`src/rtl/game_countdown_timer.sv`:
```
// game_countdown_timer
//   Round countdown driven by the 1 Hz square wave from the VGA clock divider.
//   slow_clk_in is synchronised into the clk domain; each rising edge yields a
//   one-cycle tick that decrements the BCD MM:SS display while running.
//
// Ports
//   clk          system (pixel) clock
//   rst          asynchronous active-high reset
//   slow_clk_in  divided square wave, asynchronous to clk
//   start        pulse: IDLE -> RUN (or straight to EXPIRED at 00:00)
//   pause        level: hold counting while high in RUN/PAUSED
//   load         pulse: reload START_MIN:START_SEC and return to IDLE
//   min_tens, min_ones, sec_tens, sec_ones   BCD display digits
//   running      high in RUN only
//   last_ten     high while remaining time is 00:01..00:10
//   time_up      one-cycle pulse on expiry
module game_countdown_timer #(
  parameter int START_MIN   = 3,
  parameter int START_SEC   = 0,
  parameter int SYNC_STAGES = 2
) (
  input  logic       clk,
  input  logic       rst,
  input  logic       slow_clk_in,
  input  logic       start,
  input  logic       pause,
  input  logic       load,
  output logic [3:0] min_tens,
  output logic [3:0] min_ones,
  output logic [3:0] sec_tens,
  output logic [3:0] sec_ones,
  output logic       running,
  output logic       last_ten,
  output logic       time_up
);

  typedef enum logic [1:0] {
    S_IDLE,
    S_RUN,
    S_PAUSED,
    S_EXPIRED
  } state_t;

  localparam logic [3:0] INIT_MT = 4'(START_MIN / 10);
  localparam logic [3:0] INIT_MO = 4'(START_MIN % 10);
  localparam logic [3:0] INIT_ST = 4'(START_SEC / 10);
  localparam logic [3:0] INIT_SO = 4'(START_SEC % 10);
  localparam logic       INIT_LT = (START_MIN == 0) && (START_SEC >= 1) && (START_SEC <= 10);

  state_t state;

  // Synchroniser, edge history and registered tick (tick appears
  // SYNC_STAGES+1 cycles after the slow_clk_in rise).
  logic [SYNC_STAGES-1:0] sync_q;
  logic                   synced_prev;
  logic                   tick;

  always_ff @(posedge clk or posedge rst) begin
    if (rst) begin
      sync_q      <= '0;
      synced_prev <= 1'b0;
      tick        <= 1'b0;
    end else begin
      sync_q      <= {sync_q[SYNC_STAGES-2:0], slow_clk_in};
      synced_prev <= sync_q[SYNC_STAGES-1];
      tick        <= sync_q[SYNC_STAGES-1] & ~synced_prev;
    end
  end

  // One-second BCD decrement with borrow ripple.
  logic [3:0] dec_mt, dec_mo, dec_st, dec_so;
  logic       borrow_s, borrow_st, borrow_m;
  logic       at_zero, at_one;

  always_comb begin
    borrow_s  = (sec_ones == 4'd0);
    borrow_st = borrow_s && (sec_tens == 4'd0);
    borrow_m  = borrow_st && (min_ones == 4'd0);
    dec_so    = borrow_s  ? 4'd9 : sec_ones - 4'd1;
    dec_st    = borrow_s  ? ((sec_tens == 4'd0) ? 4'd5 : sec_tens - 4'd1) : sec_tens;
    dec_mo    = borrow_st ? ((min_ones == 4'd0) ? 4'd9 : min_ones - 4'd1) : min_ones;
    dec_mt    = borrow_m  ? min_tens - 4'd1 : min_tens;
    at_zero   = (min_tens == 4'd0) && (min_ones == 4'd0) &&
                (sec_tens == 4'd0) && (sec_ones == 4'd0);
    at_one    = (min_tens == 4'd0) && (min_ones == 4'd0) &&
                (sec_tens == 4'd0) && (sec_ones == 4'd1);
  end

  function automatic logic in_last_ten(input logic [3:0] mt, input logic [3:0] mo,
                                       input logic [3:0] st, input logic [3:0] so);
    return (mt == 4'd0) && (mo == 4'd0) &&
           (((st == 4'd0) && (so != 4'd0)) || ((st == 4'd1) && (so == 4'd0)));
  endfunction

  always_ff @(posedge clk or posedge rst) begin
    if (rst) begin
      state    <= S_IDLE;
      min_tens <= INIT_MT;
      min_ones <= INIT_MO;
      sec_tens <= INIT_ST;
      sec_ones <= INIT_SO;
      running  <= 1'b0;
      last_ten <= INIT_LT;
      time_up  <= 1'b0;
    end else begin
      time_up <= 1'b0;
      if (load) begin
        state    <= S_IDLE;
        min_tens <= INIT_MT;
        min_ones <= INIT_MO;
        sec_tens <= INIT_ST;
        sec_ones <= INIT_SO;
        running  <= 1'b0;
        last_ten <= INIT_LT;
      end else begin
        unique case (state)
          S_IDLE: begin
            if (start) begin
              if (at_zero) begin
                state   <= S_EXPIRED;
                time_up <= 1'b1;
              end else begin
                state   <= S_RUN;
                running <= 1'b1;
              end
            end
          end
          S_RUN: begin
            if (pause) begin
              state   <= S_PAUSED;
              running <= 1'b0;
            end else if (tick && !at_zero) begin
              min_tens <= dec_mt;
              min_ones <= dec_mo;
              sec_tens <= dec_st;
              sec_ones <= dec_so;
              last_ten <= in_last_ten(dec_mt, dec_mo, dec_st, dec_so);
              if (at_one) begin
                state   <= S_EXPIRED;
                running <= 1'b0;
                time_up <= 1'b1;
              end
            end
          end
          S_PAUSED: begin
            if (!pause) begin
              state   <= S_RUN;
              running <= 1'b1;
            end
          end
          S_EXPIRED: begin
            state <= S_EXPIRED;
          end
          default: begin
            state   <= S_IDLE;
            running <= 1'b0;
          end
        endcase
      end
    end
  end

endmodule

```
`config.mk`:
```
export PLATFORM = ihp-sg13g2
export DESIGN_NAME = game_countdown_timer
export DESIGN_NICKNAME = d
export VERILOG_FILES = /design/src/rtl/game_countdown_timer.sv
export SDC_FILE = /design/constraint.sdc
export NUM_CORES = 1
export LEC_CHECK = 0
export BUFFER_PORTS_ARGS = -buffer_cell sg13g2_buf_2
export CAP_MARGIN = 40
export CORE_MARGIN = 17
export CORE_UTILIZATION = 57
export CTS_BUF_LIST = sg13g2_buf_2
export DETAILED_ROUTE_END_ITERATION = 16
export PLACE_DENSITY = 0.83
export SYNTH_ARGS = -nofsm -noshare
export SYNTH_HDL_FRONTEND = slang
export SYNTH_SLANG_ARGS = --single-unit
```
`constraint.sdc`:
```
create_clock -name clk -period 1.28 [get_ports clk]
set_input_delay 0.128 -clock clk [delete_from_list [all_inputs] [get_ports clk]]
set_output_delay 0.128 -clock clk [all_outputs]
set_load 0.005 [all_outputs]
```
`ihp-sg13g2_excerpts/config.mk`:
```
# Some lines of ihp-sg13g2/config.mk
# The design's config.mk overrides what is set with ?=.
export DONT_USE_CELLS += \
sg13g2_lgcp_1 \
sg13g2_sighold \
sg13g2_slgcp_1 \
sg13g2_dfrbp_2
export CORE_MARGIN ?= 17.5
export PLACE_DENSITY ?= 0.65
export MIN_ROUTING_LAYER    ?= Metal2
export MAX_ROUTING_LAYER    ?= Metal5
```
`ihp-sg13g2_excerpts/tech.lef`:
```
# Some lines of ihp-sg13g2/lef/sg13g2_tech.lef
LAYER Metal1
  TYPE ROUTING ;
  DIRECTION HORIZONTAL ;
  PITCH 0.42 ;
  WIDTH 0.16 ;
END Metal1
LAYER Metal2
  TYPE ROUTING ;
  DIRECTION VERTICAL ;
  PITCH 0.48 ;
  WIDTH 0.20 ;
END Metal2
LAYER Metal3
  TYPE ROUTING ;
  DIRECTION HORIZONTAL ;
  PITCH 0.42 ;
  WIDTH 0.20 ;
END Metal3
LAYER Metal4
  TYPE ROUTING ;
  DIRECTION VERTICAL ;
  PITCH 0.48 ;
  WIDTH 0.20 ;
END Metal4
LAYER Metal5
  TYPE ROUTING ;
  DIRECTION HORIZONTAL ;
  PITCH 0.42 ;
  WIDTH 0.20 ;
END Metal5
# Some lines of ihp-sg13g2/lef/sg13g2_stdcell.lef
SITE CoreSite
  CLASS CORE ;
  SIZE 0.48 BY 3.78 ;
END CoreSite
```
`ihp-sg13g2_excerpts/setRC.tcl`:
```
# Some lines of ihp-sg13g2/setRC.tcl
# kohm/um and pF/um, for estimates until the routed wires are extracted.
set_layer_rc -layer Metal2 -resistance 2.53519E-03 -capacitance 1.69121E-04
set_layer_rc -layer Metal3 -resistance 1.54329E-03 -capacitance 1.82832E-04
set_layer_rc -layer Metal4 -resistance 6.31424E-04 -capacitance 1.66454E-04
set_layer_rc -layer Metal5 -resistance 6.84051E-04 -capacitance 8.57431E-05
set_wire_rc -signal -resistance 2.07259E-03 -capacitance 1.73072E-04
set_wire_rc -clock -resistance 2.48603E-03 -capacitance 1.44812E-04
```
`ihp-sg13g2_excerpts/cells.lib`:
```
/* Excerpt of the cell library that the flow read, with its values unchanged. Cells: for some kinds
   of gate, the type with the most instances after synthesis of the first run. Some cells of the
   worst setup path after layout of the first run are included. Delay tables are given for some arcs
   of that path. Further tables are examples, with their first few index points only. Everything
   else is left out. */
/* ihp-sg13g2/lib/sg13g2_stdcell_typ_1p20V_25C.lib */
library (sg13g2_stdcell_typ_1p20V_25C) {
  delay_model : table_lookup;
  capacitive_load_unit (1,pf);
  leakage_power_unit : "1pW";
  time_unit : "1ns";
  voltage_unit : "1V";
  nom_temperature : 25;
  nom_voltage : 1.2;
  operating_conditions (sg13g2_stdcell_typ_1p20V_25C) {
    process : 1;
    temperature : 25;
    voltage : 1.2;
  }
  lu_table_template (TIMING_DELAY_7x7ds1) {
    variable_1 : input_net_transition;
    variable_2 : total_output_net_capacitance;
  }
  power_lut_template (passive_POWER_7x1ds1) {
    variable_1 : input_transition_time;
  }
  cell (sg13g2_a21oi_1) {
    area : 9.072;
    cell_leakage_power : 114.477;
    pin (Y) {
      direction : "output";
      function : "!((A1*A2)+B1)";
      max_capacitance : 0.3;
    }
    pin (A1) {
      direction : "input";
      capacitance : 0.00301392;
      rise_capacitance : 0.00298592;
      fall_capacitance : 0.00304192;
    }
    pin (A2) {
      direction : "input";
      capacitance : 0.00304949;
      rise_capacitance : 0.00309582;
      fall_capacitance : 0.00300316;
    }
    pin (B1) {
      direction : "input";
      capacitance : 0.00287829;
      rise_capacitance : 0.0029488;
      fall_capacitance : 0.00280779;
    }
  }
  cell (sg13g2_dfrbpq_1) {
    area : 48.9888;
    cell_leakage_power : 510.516;
    pin (Q) {
      direction : "output";
      function : "IQ";
      max_capacitance : 0.3;
    }
    pin (CLK) {
      direction : "input";
      capacitance : 0.00276968;
      rise_capacitance : 0.00296935;
      fall_capacitance : 0.00253673;
      internal_power () {
        rise_power (passive_POWER_7x1ds1) {
          index_1 ("0.0186, 0.0966");
          values ( \
            "0.0110468, 0.0106605" \
          );
        }
      }
    }
    pin (D) {
      direction : "input";
      capacitance : 0.00141962;
      rise_capacitance : 0.00140953;
      fall_capacitance : 0.00142972;
    }
    pin (RESET_B) {
      direction : "input";
      capacitance : 0.00508666;
      rise_capacitance : 0.00509659;
      fall_capacitance : 0.00507838;
    }
    ff (IQ,IQN) {
      clear : "RESET_B'";
      clocked_on : "CLK";
      next_state : "D";
    }
  }
  cell (sg13g2_nand2_1) {
    area : 7.2576;
    pin (Y) {
      direction : "output";
      function : "!(A*B)";
      max_capacitance : 0.3;
      timing () {
        related_pin : "B";
        timing_sense : negative_unate;
        timing_type : combinational;
        cell_fall (TIMING_DELAY_7x7ds1) {
          index_1 ("0.0186, 0.0966, 0.174, 0.3294, 0.6408, 1.263, 2.5074");
          index_2 ("0.001, 0.0234, 0.039, 0.0648, 0.108, 0.18, 0.3");
          values ( \
            "0.0350609, 0.128175, 0.191859, 0.297118, 0.473446, 0.766725, 1.25585", \
            "0.0596944, 0.16506, 0.229528, 0.335047, 0.5114, 0.805367, 1.2942", \
            "0.0739712, 0.196359, 0.264002, 0.370969, 0.547623, 0.84148, 1.33094", \
            "0.0923331, 0.247586, 0.323694, 0.43819, 0.618674, 0.913244, 1.40263", \
            "0.116725, 0.327295, 0.421046, 0.55329, 0.750662, 1.05624, 1.54838", \
            "0.151386, 0.445147, 0.56843, 0.735453, 0.970356, 1.31214, 1.83084", \
            "0.202186, 0.606791, 0.781096, 1.00635, 1.30755, 1.72415, 2.31785" \
          );
        }
      }
    }
    pin (A) {
      direction : "input";
      capacitance : 0.00288593;
      rise_capacitance : 0.00292764;
      fall_capacitance : 0.00284422;
    }
    pin (B) {
      direction : "input";
      capacitance : 0.00297812;
      rise_capacitance : 0.00309603;
      fall_capacitance : 0.0028602;
    }
  }
  cell (sg13g2_nor2_1) {
    area : 7.2576;
    cell_leakage_power : 82.9235;
    pin (Y) {
      direction : "output";
      function : "!(A+B)";
      max_capacitance : 0.3;
    }
    pin (A) {
      direction : "input";
      capacitance : 0.00304068;
      rise_capacitance : 0.00301218;
      fall_capacitance : 0.00306918;
    }
    pin (B) {
      direction : "input";
      capacitance : 0.00291906;
      rise_capacitance : 0.00299277;
      fall_capacitance : 0.00284534;
    }
  }
  cell (sg13g2_o21ai_1) {
    area : 9.072;
    cell_leakage_power : 126.64;
    pin (Y) {
      direction : "output";
      function : "!((A1+A2)*B1)";
      max_capacitance : 0.3;
      timing () {
        related_pin : "A2";
        timing_sense : negative_unate;
        timing_type : combinational;
        cell_rise (TIMING_DELAY_7x7ds1) {
          index_1 ("0.0186, 0.0966, 0.174, 0.3294, 0.6408, 1.263, 2.5074");
          index_2 ("0.001, 0.0234, 0.039, 0.0648, 0.108, 0.18, 0.3");
          values ( \
            "0.0584838, 0.216364, 0.323736, 0.501108, 0.797254, 1.29094, 2.11355", \
            "0.0878974, 0.251992, 0.359716, 0.537206, 0.834034, 1.32767, 2.1505", \
            "0.108542, 0.286795, 0.394957, 0.572486, 0.869307, 1.3633, 2.186", \
            "0.138326, 0.351492, 0.466028, 0.646014, 0.942668, 1.43697, 2.25916", \
            "0.182284, 0.454787, 0.590403, 0.787454, 1.09313, 1.58775, 2.4096", \
            "0.246029, 0.602823, 0.773941, 1.01491, 1.36082, 1.8818, 2.7062", \
            "0.341258, 0.812032, 1.03885, 1.34698, 1.78162, 2.39048, 3.28783" \
          );
        }
      }
    }
    pin (A1) {
      direction : "input";
      capacitance : 0.00337155;
      rise_capacitance : 0.00346418;
      fall_capacitance : 0.00327892;
    }
    pin (A2) {
      direction : "input";
      capacitance : 0.0033406;
      rise_capacitance : 0.00352754;
      fall_capacitance : 0.00315366;
    }
    pin (B1) {
      direction : "input";
      capacitance : 0.00320963;
      rise_capacitance : 0.00329962;
      fall_capacitance : 0.00311964;
    }
  }
}
```
# After elaboration in Yosys (flattened, before gate mapping)
# Cells that the tools add are included.
[totals]
reg_bits = 25
inputBits = 6
word_cells = 106
[classes]
mux = 49
add_sub_neg = 4
n_eq_ne = 11
reduce_logical = 29
bitwise = 2
[op_table]
columns = ["cell", "count"]
rows = [
  ["$mux W4", 22],
  ["$logic_not A4 Y1", 8],
  ["$mux W1", 17],
  ["$sub A4 B1 Y4 const B", 4],
  ["$mux W2", 7],
  ["$logic_and A1 B1 Y1", 11],
  ["$ne A3 B3 Y1 const B", 3],
  ["$eq A4 B1 Y1 const B", 2],
  ["$ne A4 B4 Y1 const B", 2],
  ["$pmux W2 S4", 1],
  ["$reduce_bool A4 Y1", 2],
  ["$reduce_and A6 Y1", 1],
  ["$eq A2 B2 Y1 const B", 2],
  ["$reduce_and A4 Y1", 1],
  ["$reduce_bool A2 Y1", 2],
  ["$pmux W1 S3", 1],
  ["$reduce_and A3 Y1", 1],
  ["$eq A2 B1 Y1 const B", 1],
  ["$logic_not A2 Y1", 1],
  ["$ne A2 B1 Y1 const B", 1],
  ["$pmux W1 S2", 1],
  ["$and A1 B1 Y1", 1],
  ["$logic_not A1 Y1", 1],
  ["$logic_or A1 B1 Y1", 1],
  ["$not A1 Y1", 1],
]

# Longest topological paths before layout
# Gate-level depths: netlist of the first run.
[logic_depth]
depth_word = 11
mapped_depth = 6

# Worst setup path after synthesis of the first run
# OpenSTA, ideal clock, no wires.
[synth_path]
kind = "flip-flop to flip-flop"
start = "reg min_ones[3]"
end = "reg sec_ones[2]"
path_buffers = 0
arrival_ps = 1061
stages_incl_launch_ff = 6
required_time_ps = 1154
setup_slack_ps = 93
path_cell_list = "dfrbpq_1 nor4_2 nand4_1 o21ai_1 or4_1 a21oi_1"
[synth_via]
elab_chain_len = 8
[synth_lines]
columns = ["element", "line", "rtl"]
rows = [
  ["start, declared", "29", "output logic [3:0] min_ones,"],
  ["start signal, assigned", "134", "min_ones <= dec_mo;"],
  ["$logic_not A4 Y1", "83", "at_zero = (min_tens == 4'd0) && (min_ones == 4'd0) &&"],
  ["$logic_and A1 B1 Y1 (2 in a row)", "83", ""],
  ["$logic_and A1 B1 Y1", "84", "(sec_tens == 4'd0) && (sec_ones == 4'd0);"],
  ["$logic_not A1 Y1", "132", "end else if (tick && !at_zero) begin"],
  ["$logic_and A1 B1 Y1", "132", ""],
  ["$reduce_bool A2 Y1 (no line)", "-", ""],
  ["$reduce_and A3 Y1 (no line)", "-", ""],
  ["end signal, assigned", "136", "sec_ones <= dec_so;"],
  ["end, declared", "31", "output logic [3:0] sec_ones,"],
]
# Every way passes these cells.
# A chain may end at the register's enable or synchronous reset.

# Final worst setup path of the first run
[layout_path]
start = "reg sec_tens[2]"
end = "reg sec_ones[1]"
[layout_via]
elab_chain_len = 7
[layout_lines]
columns = ["element", "line", "rtl"]
rows = [
  ["start, declared", "30", "output logic [3:0] sec_tens,"],
  ["start signal, assigned", "135", "sec_tens <= dec_st;"],
  ["$logic_not A4 Y1", "84", ""],
  ["$logic_and A1 B1 Y1", "83", ""],
  ["$logic_and A1 B1 Y1", "84", ""],
  ["$logic_not A1 Y1", "132", ""],
  ["$logic_and A1 B1 Y1", "132", ""],
  ["$reduce_bool A2 Y1 (no line)", "-", ""],
  ["$reduce_and A3 Y1 (no line)", "-", ""],
]
# Every way passes these cells.

# Use of the excerpt's cells after synthesis of the first run
[synth_cell_usage]
columns = ["cell_type", "count", "total_area_um2"]
rows = [
  ["dfrbpq_1", 25, 1224.7],
  ["a21oi_1", 16, 145.2],
  ["nor2_1", 16, 116.1],
  ["o21ai_1", 11, 99.8],
  ["nand2_1", 10, 72.6],
  ["other types (20)", 62, 642.3],
  ["all cells", 140, 2300.7],
]

# Cell delays on the worst setup path of the routed design of the first run
# Extracted parasitics: loads include the wires, and delays are computed at the effective capacitance, not at the whole load.
[layout_path_start]
kind = "flip-flop to flip-flop"
launch_clk_at_ns = 0.1973
[layout_arcs]
columns = ["cell_type", "arc", "edge_in_out", "input_wire_delay_ns", "input_transition_ns", "load_cap_pF", "cell_delay_ns", "t_out_ns"]
rows = [
  ["dfrbpq_1", "CLK to Q", "rise to fall", 0.0000, 0.0720, 0.0222, 0.2318, 0.4291],
  ["nor2_1", "B to Y", "fall to rise", 0.0001, 0.0756, 0.0210, 0.1784, 0.6076],
  ["nand4_1", "C to Y", "rise to fall", 0.0002, 0.1900, 0.0091, 0.1951, 0.8029],
  ["buf_1", "A to X", "fall to fall", 0.0001, 0.1510, 0.0036, 0.1063, 0.9093],
  ["o21ai_1", "A2 to Y", "fall to rise", 0.0000, 0.0263, 0.0040, 0.0826, 0.9919],
  ["buf_2", "A to X", "rise to rise", 0.0000, 0.0839, 0.0291, 0.1307, 1.1226],
  ["nand2_1", "B to Y", "rise to fall", 0.0005, 0.0697, 0.0057, 0.0726, 1.1956],
  ["a21oi_1", "A2 to Y", "fall to rise", 0.0001, 0.0659, 0.0044, 0.0922, 1.2879],
]
[layout_path_end]
arrival_ns = 1.2880
required_time_ns = 1.3562
setup_slack_ns = 0.0682

==> results of run 1 <==
report_power, final:
group / switching [uW] / total (uW) / internal [uW]
Sequential: 14.3 / 1080 / 1070
Clock: 161 / 247 / 85.7
Combinational: 60.1 / 106 / 45.8
Total: 236 / 1440 / 1200
state kept, by name, indices dropped and copies added, names as in the netlist:
signal       count
tick             1
sync_q           2
state            2
time_up          1
last_ten         1
sec_ones         4
running          1
min_tens         4
synced_prev      1
sec_tens         4
min_ones         4
per-stage QoR:
stage	utilization	instances	area, sq um	setup slack (ps)
4_1_cts	0.711	188	2710	15.4
5_1_grt	0.733	194	2790	-5.80
3_3_place_gp	0.691	179	2630	83.6
6_report	0.733	194	2790	68.2
3_5_place_dp	0.691	179	2630	48.7
2_1_floorplan	-	140	2300	93.0
metal layers:
layer,track usage,up-vias,share of wire
Metal4,0.00316,0,0.069
Metal2,0.200,567,0.55
Metal5,0,-,0
Metal3,0.0964,47,0.38
Metal1,-,623,-
path summary, 6_finish.rpt:
path / cells past startpoint / endpoint / start / slack (ps)
worst max-delay path: 7 / sec_ones[1] / sec_tens[2] / 70
worst min-delay path: 2 / running / load / 100
worst max register to register: 7 / sec_ones[1] / sec_tens[2] / 70
worst min register to register: 0 / sync_q[1] / sync_q[0] / 210
max in group asynchronous: 3 / min_tens[3] / rst / 710
min in group asynchronous: 2 / sec_tens[2] / rst / 260
worst max-delay path, delay by kind of cell, from the launching register on:
family | cells | cell delay, ps
and+or+nand+nor | 3 | 450
buffers and inverters | 2 | 240
AOI/OAI and AO/OA | 2 | 170
DFF | 1 | 230
layout by cell type (no fill, tap or decap), types with 8 or more instances in the layout:
cell type	instances
sg13g2_dfrbpq_1	24
sg13g2_a21oi_1	16
sg13g2_buf_2	32
sg13g2_nor2_1	15
sg13g2_nor3_1	8
sg13g2_buf_1	21
sg13g2_inv_1	10
sg13g2_nand2_1	10
sg13g2_o21ai_1	11
layout make-up:
class	count	area [sq um]
Clock buffer	5	45.4
Sequential cell	25	1230
Clock inverter	3	16.3
Timing Repair Buffer	49	414
Fill cell	171	1010
Multi-Input combinational cell	105	1050
Inverter	7	38.1
kinds of logic (layout without fill, tap and decap cells):
group	Yosys count	after routing	synth area share
AND/OR/NAND/NOR	72	72	0.297
AO/OA/AOI/OAI	28	28	0.113
flip-flops	25	25	0.532
buffers and inverters	10	64	0.0260
XOR/XNOR	5	5	0.0315
repair_timing:
action,in CTS,in global routing
hold endpoints to repair,1,0
setup buffers,0,6
setup endpoints to repair,0,13
hold buffers,1,0
gates resized for setup,0,7
==> tab_implementation.tex, run 1 <==
\begin{tabular}{lr}
\hline
Metric & Value \\
\hline
\multicolumn{2}{l}{\textbf{Route}} \\
\quad Number of DRC markers after the initial detailed-route iteration & between 150 and 200 \\
\quad Routed wire length & between 4 and 5 mm \\
\quad TritonRoute pass-1 iters & 4 \\
\quad Detailed-route via count & 1237 \\
\quad Post-detailed-route count of antenna-violating nets & 0 \\
\quad Residual DRC & 0 \\
\quad Total Metal3 wirelength after detailed routing & between 1.5 and 2 mm \\
\quad Number of vias per cell after detailed routing & around 6.4 \\
\quad Metal2 Wirelength & 2.53 mm \\
\quad Average wire per standard cell & roughly 24 um \\
\quad DR WL Metal4 & 316 um \\
\multicolumn{2}{l}{\textbf{Die}} \\
\quad Vert. Die Dim & between 90 and 100 um \\
\quad Die width & between 90 and 100 um \\
\quad Area of the core region & 3800 sq um \\
\quad Initial Util & 0.605 \\
\quad Tapcell count & 0 \\
\quad Number of rows created at floorplan & 16 \\
\quad IO Count & 25 \\
\quad Die area & about 9500 sq um \\
\multicolumn{2}{l}{\textbf{Logic synthesis}} \\
\quad Number of flip-flops and latches in the synthesized netlist & 25 \\
\quad Number of instances in the synthesized netlist & 140 \\
\quad Netlist area before placement & 2300 sq um \\
\quad Post-Synthesis Mean Instance Area & 16.4 sq um \\
\quad Dominant cells by area after synthesis & sg13g2\_dfrbpq\_1 (53\%), sg13g2\_a21oi\_1 (6.3\%), sg13g2\_nor2\_1 (5.0\%) \\
\quad Top cells by count, synth & sg13g2\_dfrbpq\_1 (25), sg13g2\_a21oi\_1 (16), sg13g2\_nor2\_1 (16) \\
\quad Proportion of netlist area held by the largest area contributor & 0.532 \\
\quad Sequential share of the synthesized area & 0.532 \\
\quad Top cell type by total area after synthesis & sg13g2\_dfrbpq\_1 \\
\quad Unique masters post-synth & 25 \\
\quad Ys Warns & 1 \\
\quad Net count after synthesis & 146 \\
\quad Top FF cell, synth & sg13g2\_dfrbpq\_1 \\
\quad Most instantiated library cell after synthesis & sg13g2\_dfrbpq\_1 \\
\multicolumn{2}{l}{\textbf{CTS}} \\
\quad Clock latency of the later-clocked register in the worst-skew pair & roughly 200 ps \\
\quad Clock slew at the register clock pins of the worst setup and hold paths & $\sim$70 ps \\
\quad Total number of H-tree levels & 2 \\
\quad Clk sink count & 25 \\
\quad Inserted Clock Buffers & 5 \\
\quad CTS tree & built \\
\quad Max Buffers Root-to-Sink & 2 \\
\quad Clock Root Buffer & sg13g2\_buf\_2 \\
\multicolumn{2}{l}{\textbf{Layout}} \\
\quad Share of final-layout standard cells stronger than drive strength 1 & 0.201 \\
\quad Number of antenna repair diodes & 0 \\
\quad Area Overhead vs Synth & 21.2\% \\
\quad Nets@finish & 199 \\
\multicolumn{2}{l}{\textbf{Pwr}} \\
\quad Power Total & 1440 uW \\
\quad Static leakage power & around 0.079 uW \\
\quad VDD IR max & roughly 4.6 mV \\
\quad Power density cells & 515 nW/um\^{}2 \\
\multicolumn{2}{l}{\textbf{Critical path}} \\
\quad Element type at the critical path end & register \\
\quad Critical path cell sequence & nor2\_1 > nand4\_1 > buf\_1 > o21ai\_1 > buf\_2 > nand2\_1 > a21oi\_1 \\
\quad Largest fanout of any net on the critical path & 7 \\
\quad Crit Path Class & register to register \\
\quad Data arrival time of the critical path & about 1300 ps \\
\quad Largest stage delay on the critical path & roughly 230 ps \\
\quad Crit path required time & 1360 ps \\
\quad Kind of start point of the critical path & register \\
\quad Worst path slowest cell & sg13g2\_dfrbpq\_1 \\
\multicolumn{2}{l}{\textbf{Run}} \\
\quad Maxcap violations & 0 \\
\multicolumn{2}{l}{\textbf{STA}} \\
\quad Hold slack & 96.5 ps \\
\quad Sum of negative setup slack & 0 ps \\
\quad Post-layout min period & $\sim$1200 ps \\
\quad Final setup violation count & 0 \\
\quad Clock Skew & 3.30 ps \\
\quad Remaining max-slew budget at the tightest pin & 0.904 \\
\quad Number of slew-limit violations in the final report & 0 \\
\quad Slew at the pin with the worst max-slew slack & $\sim$240 ps \\
\quad Final-report hold violation count & 0 \\
\quad F\_max & 0.825 GHz \\
\quad Final Cycle Share & 0.947 \\
\quad Max-fanout violation count & 0 \\
\multicolumn{2}{l}{\textbf{Global route}} \\
\quad Initial antenna violation count & 0 \\
\quad Number of global-route vias before repair & between 1000 and 1500 \\
\quad Grt ovf & 0 \\
\quad Global-route wire length before repair & 7.43 mm \\
\quad Combined global-route utilization of all metal layers & 0.0714 \\
\quad Maximum number of pins on one net before global-route repair & 9 \\
\multicolumn{2}{l}{\textbf{Placed design}} \\
\quad GP Congestion & 0.469 \\
\quad Final HPWL from detailed placement & 3.34 mm \\
\quad IO buf count & 24 \\
\multicolumn{2}{l}{\textbf{Run status}} \\
\quad Status & completed \\
\multicolumn{2}{l}{\textbf{Hold path}} \\
\quad Worst hold path type & input port to register \\
\hline
\end{tabular}
No activity file was read; power rests on OpenSTA's default activity.
==> run 2, diff against run 1 <==
--- a/config.mk
+++ b/config.mk
@@ -5,13 +5,14 @@
 export SDC_FILE = /design/constraint.sdc
 export NUM_CORES = 1
 export LEC_CHECK = 0
+export ABC_AREA = 1
 export BUFFER_PORTS_ARGS = -buffer_cell sg13g2_buf_2
 export CAP_MARGIN = 40
 export CORE_MARGIN = 17
 export CORE_UTILIZATION = 57
 export CTS_BUF_LIST = sg13g2_buf_2
 export DETAILED_ROUTE_END_ITERATION = 16
-export PLACE_DENSITY = 0.83
+export PLACE_DENSITY = 0.82
 export SYNTH_ARGS = -nofsm -noshare
 export SYNTH_HDL_FRONTEND = slang
 export SYNTH_SLANG_ARGS = --single-unit
==> tab_implementation.tex, run 2 <==
\begin{tabular}{lr}
\hline
Metric & Value \\
\hline
\multicolumn{2}{l}{\textbf{CTS}} \\
\quad Clock latency of the later-clocked register in the worst-skew pair & 210 ps (about the same) \\
\quad Max Buffers Root-to-Sink & 2 (unchanged) \\
\quad Clock Root Buffer & sg13g2\_buf\_2 \\
\quad Clock slew at the register clock pins of the worst setup and hold paths & 70 ps (about the same) \\
\quad CTS tree & built \\
\quad Inserted Clock Buffers & 5 (unchanged) \\
\quad Total number of H-tree levels & 2 (unchanged) \\
\quad Clk sink count & 25 (unchanged) \\
\multicolumn{2}{l}{\textbf{Layout}} \\
\quad Count of fill cells added during filler insertion & 175 (+2.3\%) \\
\quad Area occupied by multi-input gates & 1090 sq um (+3.8\%) \\
\quad Post-route core utilization & 0.744 (+0.0103) \\
\quad Most frequent standard cell in the layout excluding fill and tap cells & sg13g2\_buf\_2 \\
\quad Number of antenna repair diodes & 0 (unchanged) \\
\quad Storage cell area & 1230 sq um (+0.30\%) \\
\quad Highest-count cells in the layout ignoring fill and taps & sg13g2\_buf\_2 (32), sg13g2\_inv\_1 (25), sg13g2\_nand2\_1 (24) \\
\quad Share of final-layout standard cells stronger than drive strength 1 & 0.230 (+0.0291) \\
\quad Area Overhead vs Synth & 19.2\% \\
\quad Nets@finish & 231 (+16\%) \\
\multicolumn{2}{l}{\textbf{Route}} \\
\quad DR WL Metal4 & 332 um (+5.1\%) \\
\quad Total Metal3 wirelength after detailed routing & 1.85 mm (+6.7\%) \\
\quad Top layer used by detailed routing & Metal5 \\
\quad TritonRoute pass-1 iters & 4 (unchanged) \\
\quad Routed wire length & 4.61 mm (+0.61\%) \\
\quad Metal2 Wirelength & 2.39 mm (-5.3\%) \\
\quad Average wire per standard cell & 20.4 um (-14\%) \\
\quad Number of DRC markers after the initial detailed-route iteration & 170 (+9.0\%) \\
\quad Residual DRC & 0 (unchanged) \\
\quad Number of vias per cell after detailed routing & 5.84 (-8.5\%) \\
\quad Detailed-route via count & 1319 (+6.6\%) \\
\quad Post-detailed-route count of antenna-violating nets & 0 (unchanged) \\
\multicolumn{2}{l}{\textbf{Critical path}} \\
\quad Minimum setup slack among reg-to-reg paths & 60 ps (about the same) \\
\quad Data arrival time of the critical path & 1300 ps (about the same) \\
\quad Critical path cell sequence & nor2\_2 > nand2\_2 > nor2\_2 > buf\_1 > a21oi\_2 > nand2\_2 > nand2\_2 > buf\_1 > o21ai\_1 \\
\quad Element type at the critical path end & register \\
\quad Crit path required time & 1360 ps (about the same) \\
\quad Worst path slowest cell & sg13g2\_dfrbpq\_2 \\
\quad Crit Path Class & register to register \\
\quad Total buffers and inverters traversed by the critical path & 2 (unchanged) \\
\quad Most used cell along the critical path & sg13g2\_nand2\_2 \\
\quad Family with the most delay on the worst path & simple AND/OR/NAND/NOR gates \\
\quad Kind of start point of the critical path & register \\
\quad Largest fanout of any net on the critical path & 7 (unchanged) \\
\quad Largest stage delay on the critical path & 220 ps (about the same) \\
\multicolumn{2}{l}{\textbf{Die}} \\
\quad Vert. Die Dim & 99.7 um (+2.3\%) \\
\quad Die width & 99.7 um (+2.3\%) \\
\quad Initial Util & 0.624 (+0.0187) \\
\quad Tapcell count & 0 (unchanged) \\
\quad Number of rows created at floorplan & 16 (unchanged) \\
\quad Area of the core region & 3950 sq um (+3.8\%) \\
\quad IO Count & 25 (unchanged) \\
\quad Die area & 9950 sq um (+4.6\%) \\
\multicolumn{2}{l}{\textbf{Global route}} \\
\quad Combined global-route utilization of all metal layers & 0.0652 (-0.00612) \\
\quad Initial antenna violation count & 0 (unchanged) \\
\quad Number of global-route vias before repair & 1203 (+1.2\%) \\
\quad Global-route wire length before repair & 7.06 mm (-4.9\%) \\
\quad Maximum number of pins on one net before global-route repair & 9 (unchanged) \\
\quad Grt ovf & 0 (unchanged) \\
\multicolumn{2}{l}{\textbf{STA}} \\
\quad Final setup violation count & 0 (unchanged) \\
\quad Post-layout min period & 1220 ps (+8.90 ps) \\
\quad Hold slack & 90.6 ps (-5.94 ps) \\
\quad F\_max & 0.819 GHz (-0.73\%) \\
\quad Max-fanout violation count & 0 (unchanged) \\
\quad Final-report hold violation count & 0 (unchanged) \\
\quad Clock Skew & 12.3 ps (+9.05 ps) \\
\quad Remaining max-slew budget at the tightest pin & 0.909 (+0.00517) \\
\quad Final Cycle Share & 0.954 (+0.00695) \\
\quad Number of slew-limit violations in the final report & 0 (unchanged) \\
\quad Slew at the pin with the worst max-slew slack & 228 ps (-13.0 ps) \\
\multicolumn{2}{l}{\textbf{Logic synthesis}} \\
\quad Proportion of netlist area held by the largest area contributor & 0.497 (-0.0349) \\
\quad Unique masters post-synth & 22 (-12\%) \\
\quad Sequential share of the synthesized area & 0.497 (-0.0349) \\
\quad Top cells by count, synth & sg13g2\_dfrbpq\_1 (25), sg13g2\_nand2\_1 (25), sg13g2\_inv\_1 (23), sg13g2\_nor2\_1 (23), sg13g2\_o21ai\_1 (17) \\
\quad Ys Warns & 1 (unchanged) \\
\quad Dominant cells by area after synthesis & sg13g2\_dfrbpq\_1 (50\%), sg13g2\_nand2\_1 (7.4\%), sg13g2\_nor2\_1 (6.8\%) \\
\quad Post-Synthesis Mean Instance Area & 14.3 sq um (-13\%) \\
\quad Netlist area before placement & 2460 sq um (+7.0\%) \\
\quad Number of instances in the synthesized netlist & 172 (+23\%) \\
\quad Top cell type by total area after synthesis & sg13g2\_dfrbpq\_1 \\
\quad Net count after synthesis & 178 (+22\%) \\
\quad Top FF cell, synth & sg13g2\_dfrbpq\_1 \\
\quad Number of flip-flops and latches in the synthesized netlist & 25 (unchanged) \\
\multicolumn{2}{l}{\textbf{Hold path}} \\
\quad Worst hold path type & input port to register \\
\multicolumn{2}{l}{\textbf{Placed design}} \\
\quad IO buf count & 24 (unchanged) \\
\quad Final HPWL from detailed placement & 3.46 mm (+3.4\%) \\
\quad GP Congestion & 0.476 (+1.6\%) \\
\multicolumn{2}{l}{\textbf{Pwr}} \\
\quad VDD IR max & 5.07 mV (+11\%) \\
\quad Power density cells & 603 nW/um\^{}2 (+17\%) \\
\quad Static leakage power & 0.0818 uW (+3.4\%) \\
\multicolumn{2}{l}{\textbf{Run status}} \\
\quad Status & completed \\
\multicolumn{2}{l}{\textbf{Run}} \\
\quad Maxcap violations & 0 (unchanged) \\
\hline
\end{tabular}
## run 2: changes by cell type after synthesis, sizes merged, moves of 9 or more
cell / change
inv: +17
nand2: +19
nor2: +9
nand3: +13
## run 2: path summary, 6_finish.rpt
path,from,to,cells after the start
worst min-delay path,load,min_tens[2],2
max in group asynchronous,rst,min_tens[0],3
worst max-delay path,sec_ones[1],sec_ones[3],9
worst min register to register,sync_q[0],sync_q[1],0
min in group asynchronous,rst,sync_q[0],2
worst max register to register,sec_ones[1],sec_ones[3],9
## run 2: worst register-to-register path, stage delays in order, from the launching register on
cell and delay, ps:
sg13g2_dfrbpq_2 220, sg13g2_nor2_2 90, sg13g2_nand2_2 90, sg13g2_nor2_2 150
sg13g2_buf_1 120, sg13g2_a21oi_2 70, sg13g2_nand2_2 70, sg13g2_nand2_2 70
sg13g2_buf_1 110, sg13g2_o21ai_1 90
## run 2: report_power, final
part	internal, uW	switching, uW
Combinational	149	228
Sequential	1110	28.3
Clock	85.7	167
Total	1350	424
## run 2: logic make-up (layout without fill, tap and decap cells)
group,count (synthesis),count (layout),synth area share
simple gates,83,83,0.280
xor+xnor,6,6,0.0354
flops,25,25,0.497
buf+inv,27,81,0.0693
compound gates,31,31,0.118
## run 2: routing by layer
metal   vias to the layer above  track usage
Metal2                      575        0.173
Metal5                        -            0
Metal3                       64       0.0977
Metal4                        3            0
Metal1                      677            -
## run 2: area by class of cell
| cell class | instances | share of cell area |
|---|---|---|
| multi-input cells | 120 | 0.371 |
| repair buffers | 49 | 0.143 |
| flip-flops and latches | 25 | 0.419 |
| clock buffers | 5 | 0.0155 |
| clock inverters | 3 | 0.00556 |
| inverters | 24 | 0.0457 |
## run 2: per-stage QoR
stage | cell area [sq um] | worst slack, ps | power, uW | setup TNS, ps | std cells
final | 2940 | 59.3 | 1770 | 0 | 226
after global routing | 2940 | -34.9 | 1840 | -261 | 226
after CTS | 2790 | 7.81 | 1720 | 0 | 213
after detailed placement | 2720 | 43.0 | 1490 | 0 | 204
after global placement | 2720 | 91.3 | 1470 | 0 | 204
after floorplan | 2460 | 167 | 1380 | 0 | 172
## run 2: timing repair
item                                   in CTS  in global routing
setup buffers                               1                 12
pin swaps                                   0                  2
hold buffers                                0                  1
gates resized for setup                     0                 10
setup endpoints to repair                   2                 15
endpoints found under the hold margin       0                  1
gates cloned                                0                  0
==> run 3, diff against run 2 <==
--- a/config.mk
+++ b/config.mk
@@ -11,8 +11,9 @@
 export CORE_MARGIN = 17
 export CORE_UTILIZATION = 57
 export CTS_BUF_LIST = sg13g2_buf_2
+export CTS_CLUSTER_SIZE = 8
 export DETAILED_ROUTE_END_ITERATION = 16
-export PLACE_DENSITY = 0.82
+export PLACE_DENSITY = 0.78
 export SYNTH_ARGS = -nofsm -noshare
 export SYNTH_HDL_FRONTEND = slang
 export SYNTH_SLANG_ARGS = --single-unit
==> tab_implementation.tex, run 3 (synthesis results as in run 2) <==
\begin{tabular}{lr}
\hline
Metric & Value \\
\hline
\multicolumn{2}{l}{\textbf{STA}} \\
\quad Slew at the pin with the worst max-slew slack & 218 ps (-9.84 ps) \\
\quad Max-fanout violation count & 0 (unchanged) \\
\quad Final Cycle Share & 0.927 (-0.0268) \\
\quad Sum of negative setup slack & 0 ps (unchanged) \\
\quad Remaining max-slew budget at the tightest pin & 0.913 (+0.00393) \\
\quad Final setup violation count & 0 (unchanged) \\
\quad Clock Skew & 8.82 ps (-3.53 ps) \\
\quad Number of slew-limit violations in the final report & 0 (unchanged) \\
\quad F\_max & 0.843 GHz (+2.9\%) \\
\quad Post-layout min period & 1190 ps (-34.4 ps) \\
\quad Final-report hold violation count & 0 (unchanged) \\
\multicolumn{2}{l}{\textbf{Route}} \\
\quad TritonRoute pass-1 iters & 4 (unchanged) \\
\quad Detailed-route via count & 1274 (-3.4\%) \\
\quad Total Metal3 wirelength after detailed routing & 1.94 mm (+4.6\%) \\
\quad Post-detailed-route count of antenna-violating nets & 0 (unchanged) \\
\quad Average wire per standard cell & 20.3 um (-0.48\%) \\
\quad Routed wire length & 4.38 mm (-4.9\%) \\
\quad DR WL Metal4 & 209 um (-37\%) \\
\quad Residual DRC & 0 (unchanged) \\
\quad Metal2 Wirelength & 2.24 mm (-6.6\%) \\
\quad Number of DRC markers after the initial detailed-route iteration & 84 (-51\%) \\
\quad Number of vias per cell after detailed routing & 5.90 (+1.1\%) \\
\multicolumn{2}{l}{\textbf{Global route}} \\
\quad Number of global-route vias before repair & 1288 (+7.1\%) \\
\quad Initial antenna violation count & 0 (unchanged) \\
\quad Global-route wire length before repair & 7.10 mm (+0.51\%) \\
\quad Combined global-route utilization of all metal layers & 0.0645 (-0.000757) \\
\quad Maximum number of pins on one net before global-route repair & 9 (unchanged) \\
\quad Grt ovf & 0 (unchanged) \\
\multicolumn{2}{l}{\textbf{Placed design}} \\
\quad Final HPWL from detailed placement & 3.40 mm (-1.5\%) \\
\quad GP Congestion & 0.490 (+2.8\%) \\
\quad IO buf count & 24 (unchanged) \\
\quad Total placed cells including tap cells & 203 (-0.49\%) \\
\multicolumn{2}{l}{\textbf{Critical path}} \\
\quad Kind of start point of the critical path & register \\
\quad Worst path slowest cell & sg13g2\_dfrbpq\_2 \\
\quad Family with the most delay on the worst path & simple AND/OR/NAND/NOR gates \\
\quad Largest fanout of any net on the critical path & 7 (unchanged) \\
\quad Total buffers and inverters traversed by the critical path & 2 (unchanged) \\
\quad Element type at the critical path end & register \\
\quad Data arrival time of the critical path & 1270 ps (-30 ps) \\
\quad Crit Path Class & register to register \\
\quad Crit path required time & 1360 ps (about the same) \\
\quad Largest stage delay on the critical path & 230 ps (about the same) \\
\quad Critical path cell sequence & nor2\_2 > nand2\_2 > nor2\_2 > buf\_8 > a21oi\_2 > nand2\_2 > buf\_1 > o21ai\_1 > a21oi\_1 \\
\multicolumn{2}{l}{\textbf{CTS}} \\
\quad Clk sink count & 25 (unchanged) \\
\quad Clock slew at the register clock pins of the worst setup and hold paths & 70 ps (about the same) \\
\quad Total number of H-tree levels & 2 (unchanged) \\
\quad Max Buffers Root-to-Sink & 2 (unchanged) \\
\quad Clock Root Buffer & sg13g2\_buf\_2 \\
\quad Clock latency of the later-clocked register in the worst-skew pair & 210 ps (about the same) \\
\quad CTS tree & built \\
\quad Inserted Clock Buffers & 5 (unchanged) \\
\multicolumn{2}{l}{\textbf{Layout}} \\
\quad Most frequent standard cell in the layout excluding fill and tap cells & sg13g2\_buf\_2 \\
\quad Highest-count cells in the layout ignoring fill and taps & sg13g2\_buf\_2 (30), sg13g2\_inv\_1 (26), sg13g2\_nand2\_1 (24) \\
\quad Area Overhead vs Synth & 16.8\% \\
\quad Nets@finish & 221 (-4.3\%) \\
\quad Number of antenna repair diodes & 0 (unchanged) \\
\quad Fin cells & 216 (-4.4\%) \\
\quad Share of final-layout standard cells stronger than drive strength 1 & 0.236 (+0.00602) \\
\multicolumn{2}{l}{\textbf{Run status}} \\
\quad Status & completed \\
\multicolumn{2}{l}{\textbf{Die}} \\
\quad Initial Util & 0.624 (unchanged) \\
\quad Number of rows created at floorplan & 16 (unchanged) \\
\quad Vert. Die Dim & 99.7 um (unchanged) \\
\quad Die area & 9950 sq um (unchanged) \\
\quad IO Count & 25 (unchanged) \\
\quad Area of the core region & 3950 sq um (unchanged) \\
\quad Tapcell count & 0 (unchanged) \\
\quad Die width & 99.7 um (unchanged) \\
\multicolumn{2}{l}{\textbf{Hold path}} \\
\quad Worst hold path type & input port to register \\
\multicolumn{2}{l}{\textbf{Pwr}} \\
\quad Power density cells & 610 nW/um\^{}2 (+1.1\%) \\
\quad Static leakage power & 0.0819 uW (about the same) \\
\quad VDD IR max & 11.7 mV (+130\%) \\
\multicolumn{2}{l}{\textbf{Run}} \\
\quad Maxcap violations & 0 (unchanged) \\
\hline
\end{tabular}
## run 3: cell types whose count changed in the layout (fill, tap and decap cells not counted), sizes merged
cell,delta
buf,-10
## run 3: final cells by class
type,instances,area (sq um)
Sequential cell,25,1230
Multi-Input combinational cell,120,1090
Fill cell,191,1070
Timing Repair Buffer,39,361
Inverter,24,132
Clock buffer,5,45.4
Clock inverter,3,16.3
## run 3: routing by layer
metal	GRT usage	share of wire	up-vias
Metal2	0.159	0.51	568
Metal5	0	0	-
Metal1	-	-	659
Metal3	0.101	0.44	47
Metal4	0.00601	0.048	0
## run 3: per-stage QoR
stage	setup slack [ps]	hold WS, ps	cell area [sq um]	power [uW]	utilization
2_1_floorplan	167	160	2460	1380	-
3_3_place_gp	86.4	187	2720	1470	0.688
3_5_place_dp	31.8	188	2720	1480	0.688
4_1_cts	13.0	1.58	2780	1720	0.704
5_1_grt	-4.04	86.2	2880	1830	0.728
6_report	93.6	99.1	2880	1750	0.728
## run 3: worst paths after layout
path                          endpoint  slack, ps         from  depth (start not counted)
min in group asynchronous  min_tens[0]        260          rst                          2
setup / recovery           sec_tens[0]         90  sec_ones[0]                          9
hold reg to reg              sync_q[1]        200    sync_q[0]                          0
setup reg to reg           sec_tens[0]         90  sec_ones[0]                          9
max in group asynchronous  sec_ones[1]        730          rst                          3
hold / removal             sec_tens[2]        100         load                          2
## run 3: worst reg2reg max path, stage by stage (launching register included)
cell and delay, ps:
sg13g2_dfrbpq_2 230, sg13g2_nor2_2 100, sg13g2_nand2_2 110, sg13g2_nor2_2 100
sg13g2_buf_8 100, sg13g2_a21oi_2 70, sg13g2_nand2_2 70, sg13g2_buf_1 130
sg13g2_o21ai_1 80, sg13g2_a21oi_1 80
## run 3: repair_timing
item                       4_1_cts  5_1_grt
resized for setup                0        9
setup endpoints to repair        0       18
hold buffers                     0        1
setup buffers                    0        4
hold endpoints to repair         0        1
## run 3: power by group
| part | switching [uW] | internal, uW |
|---|---|---|
| clock network | 162 | 85.5 |
| logic | 207 | 152 |
| registers | 32.7 | 1120 |
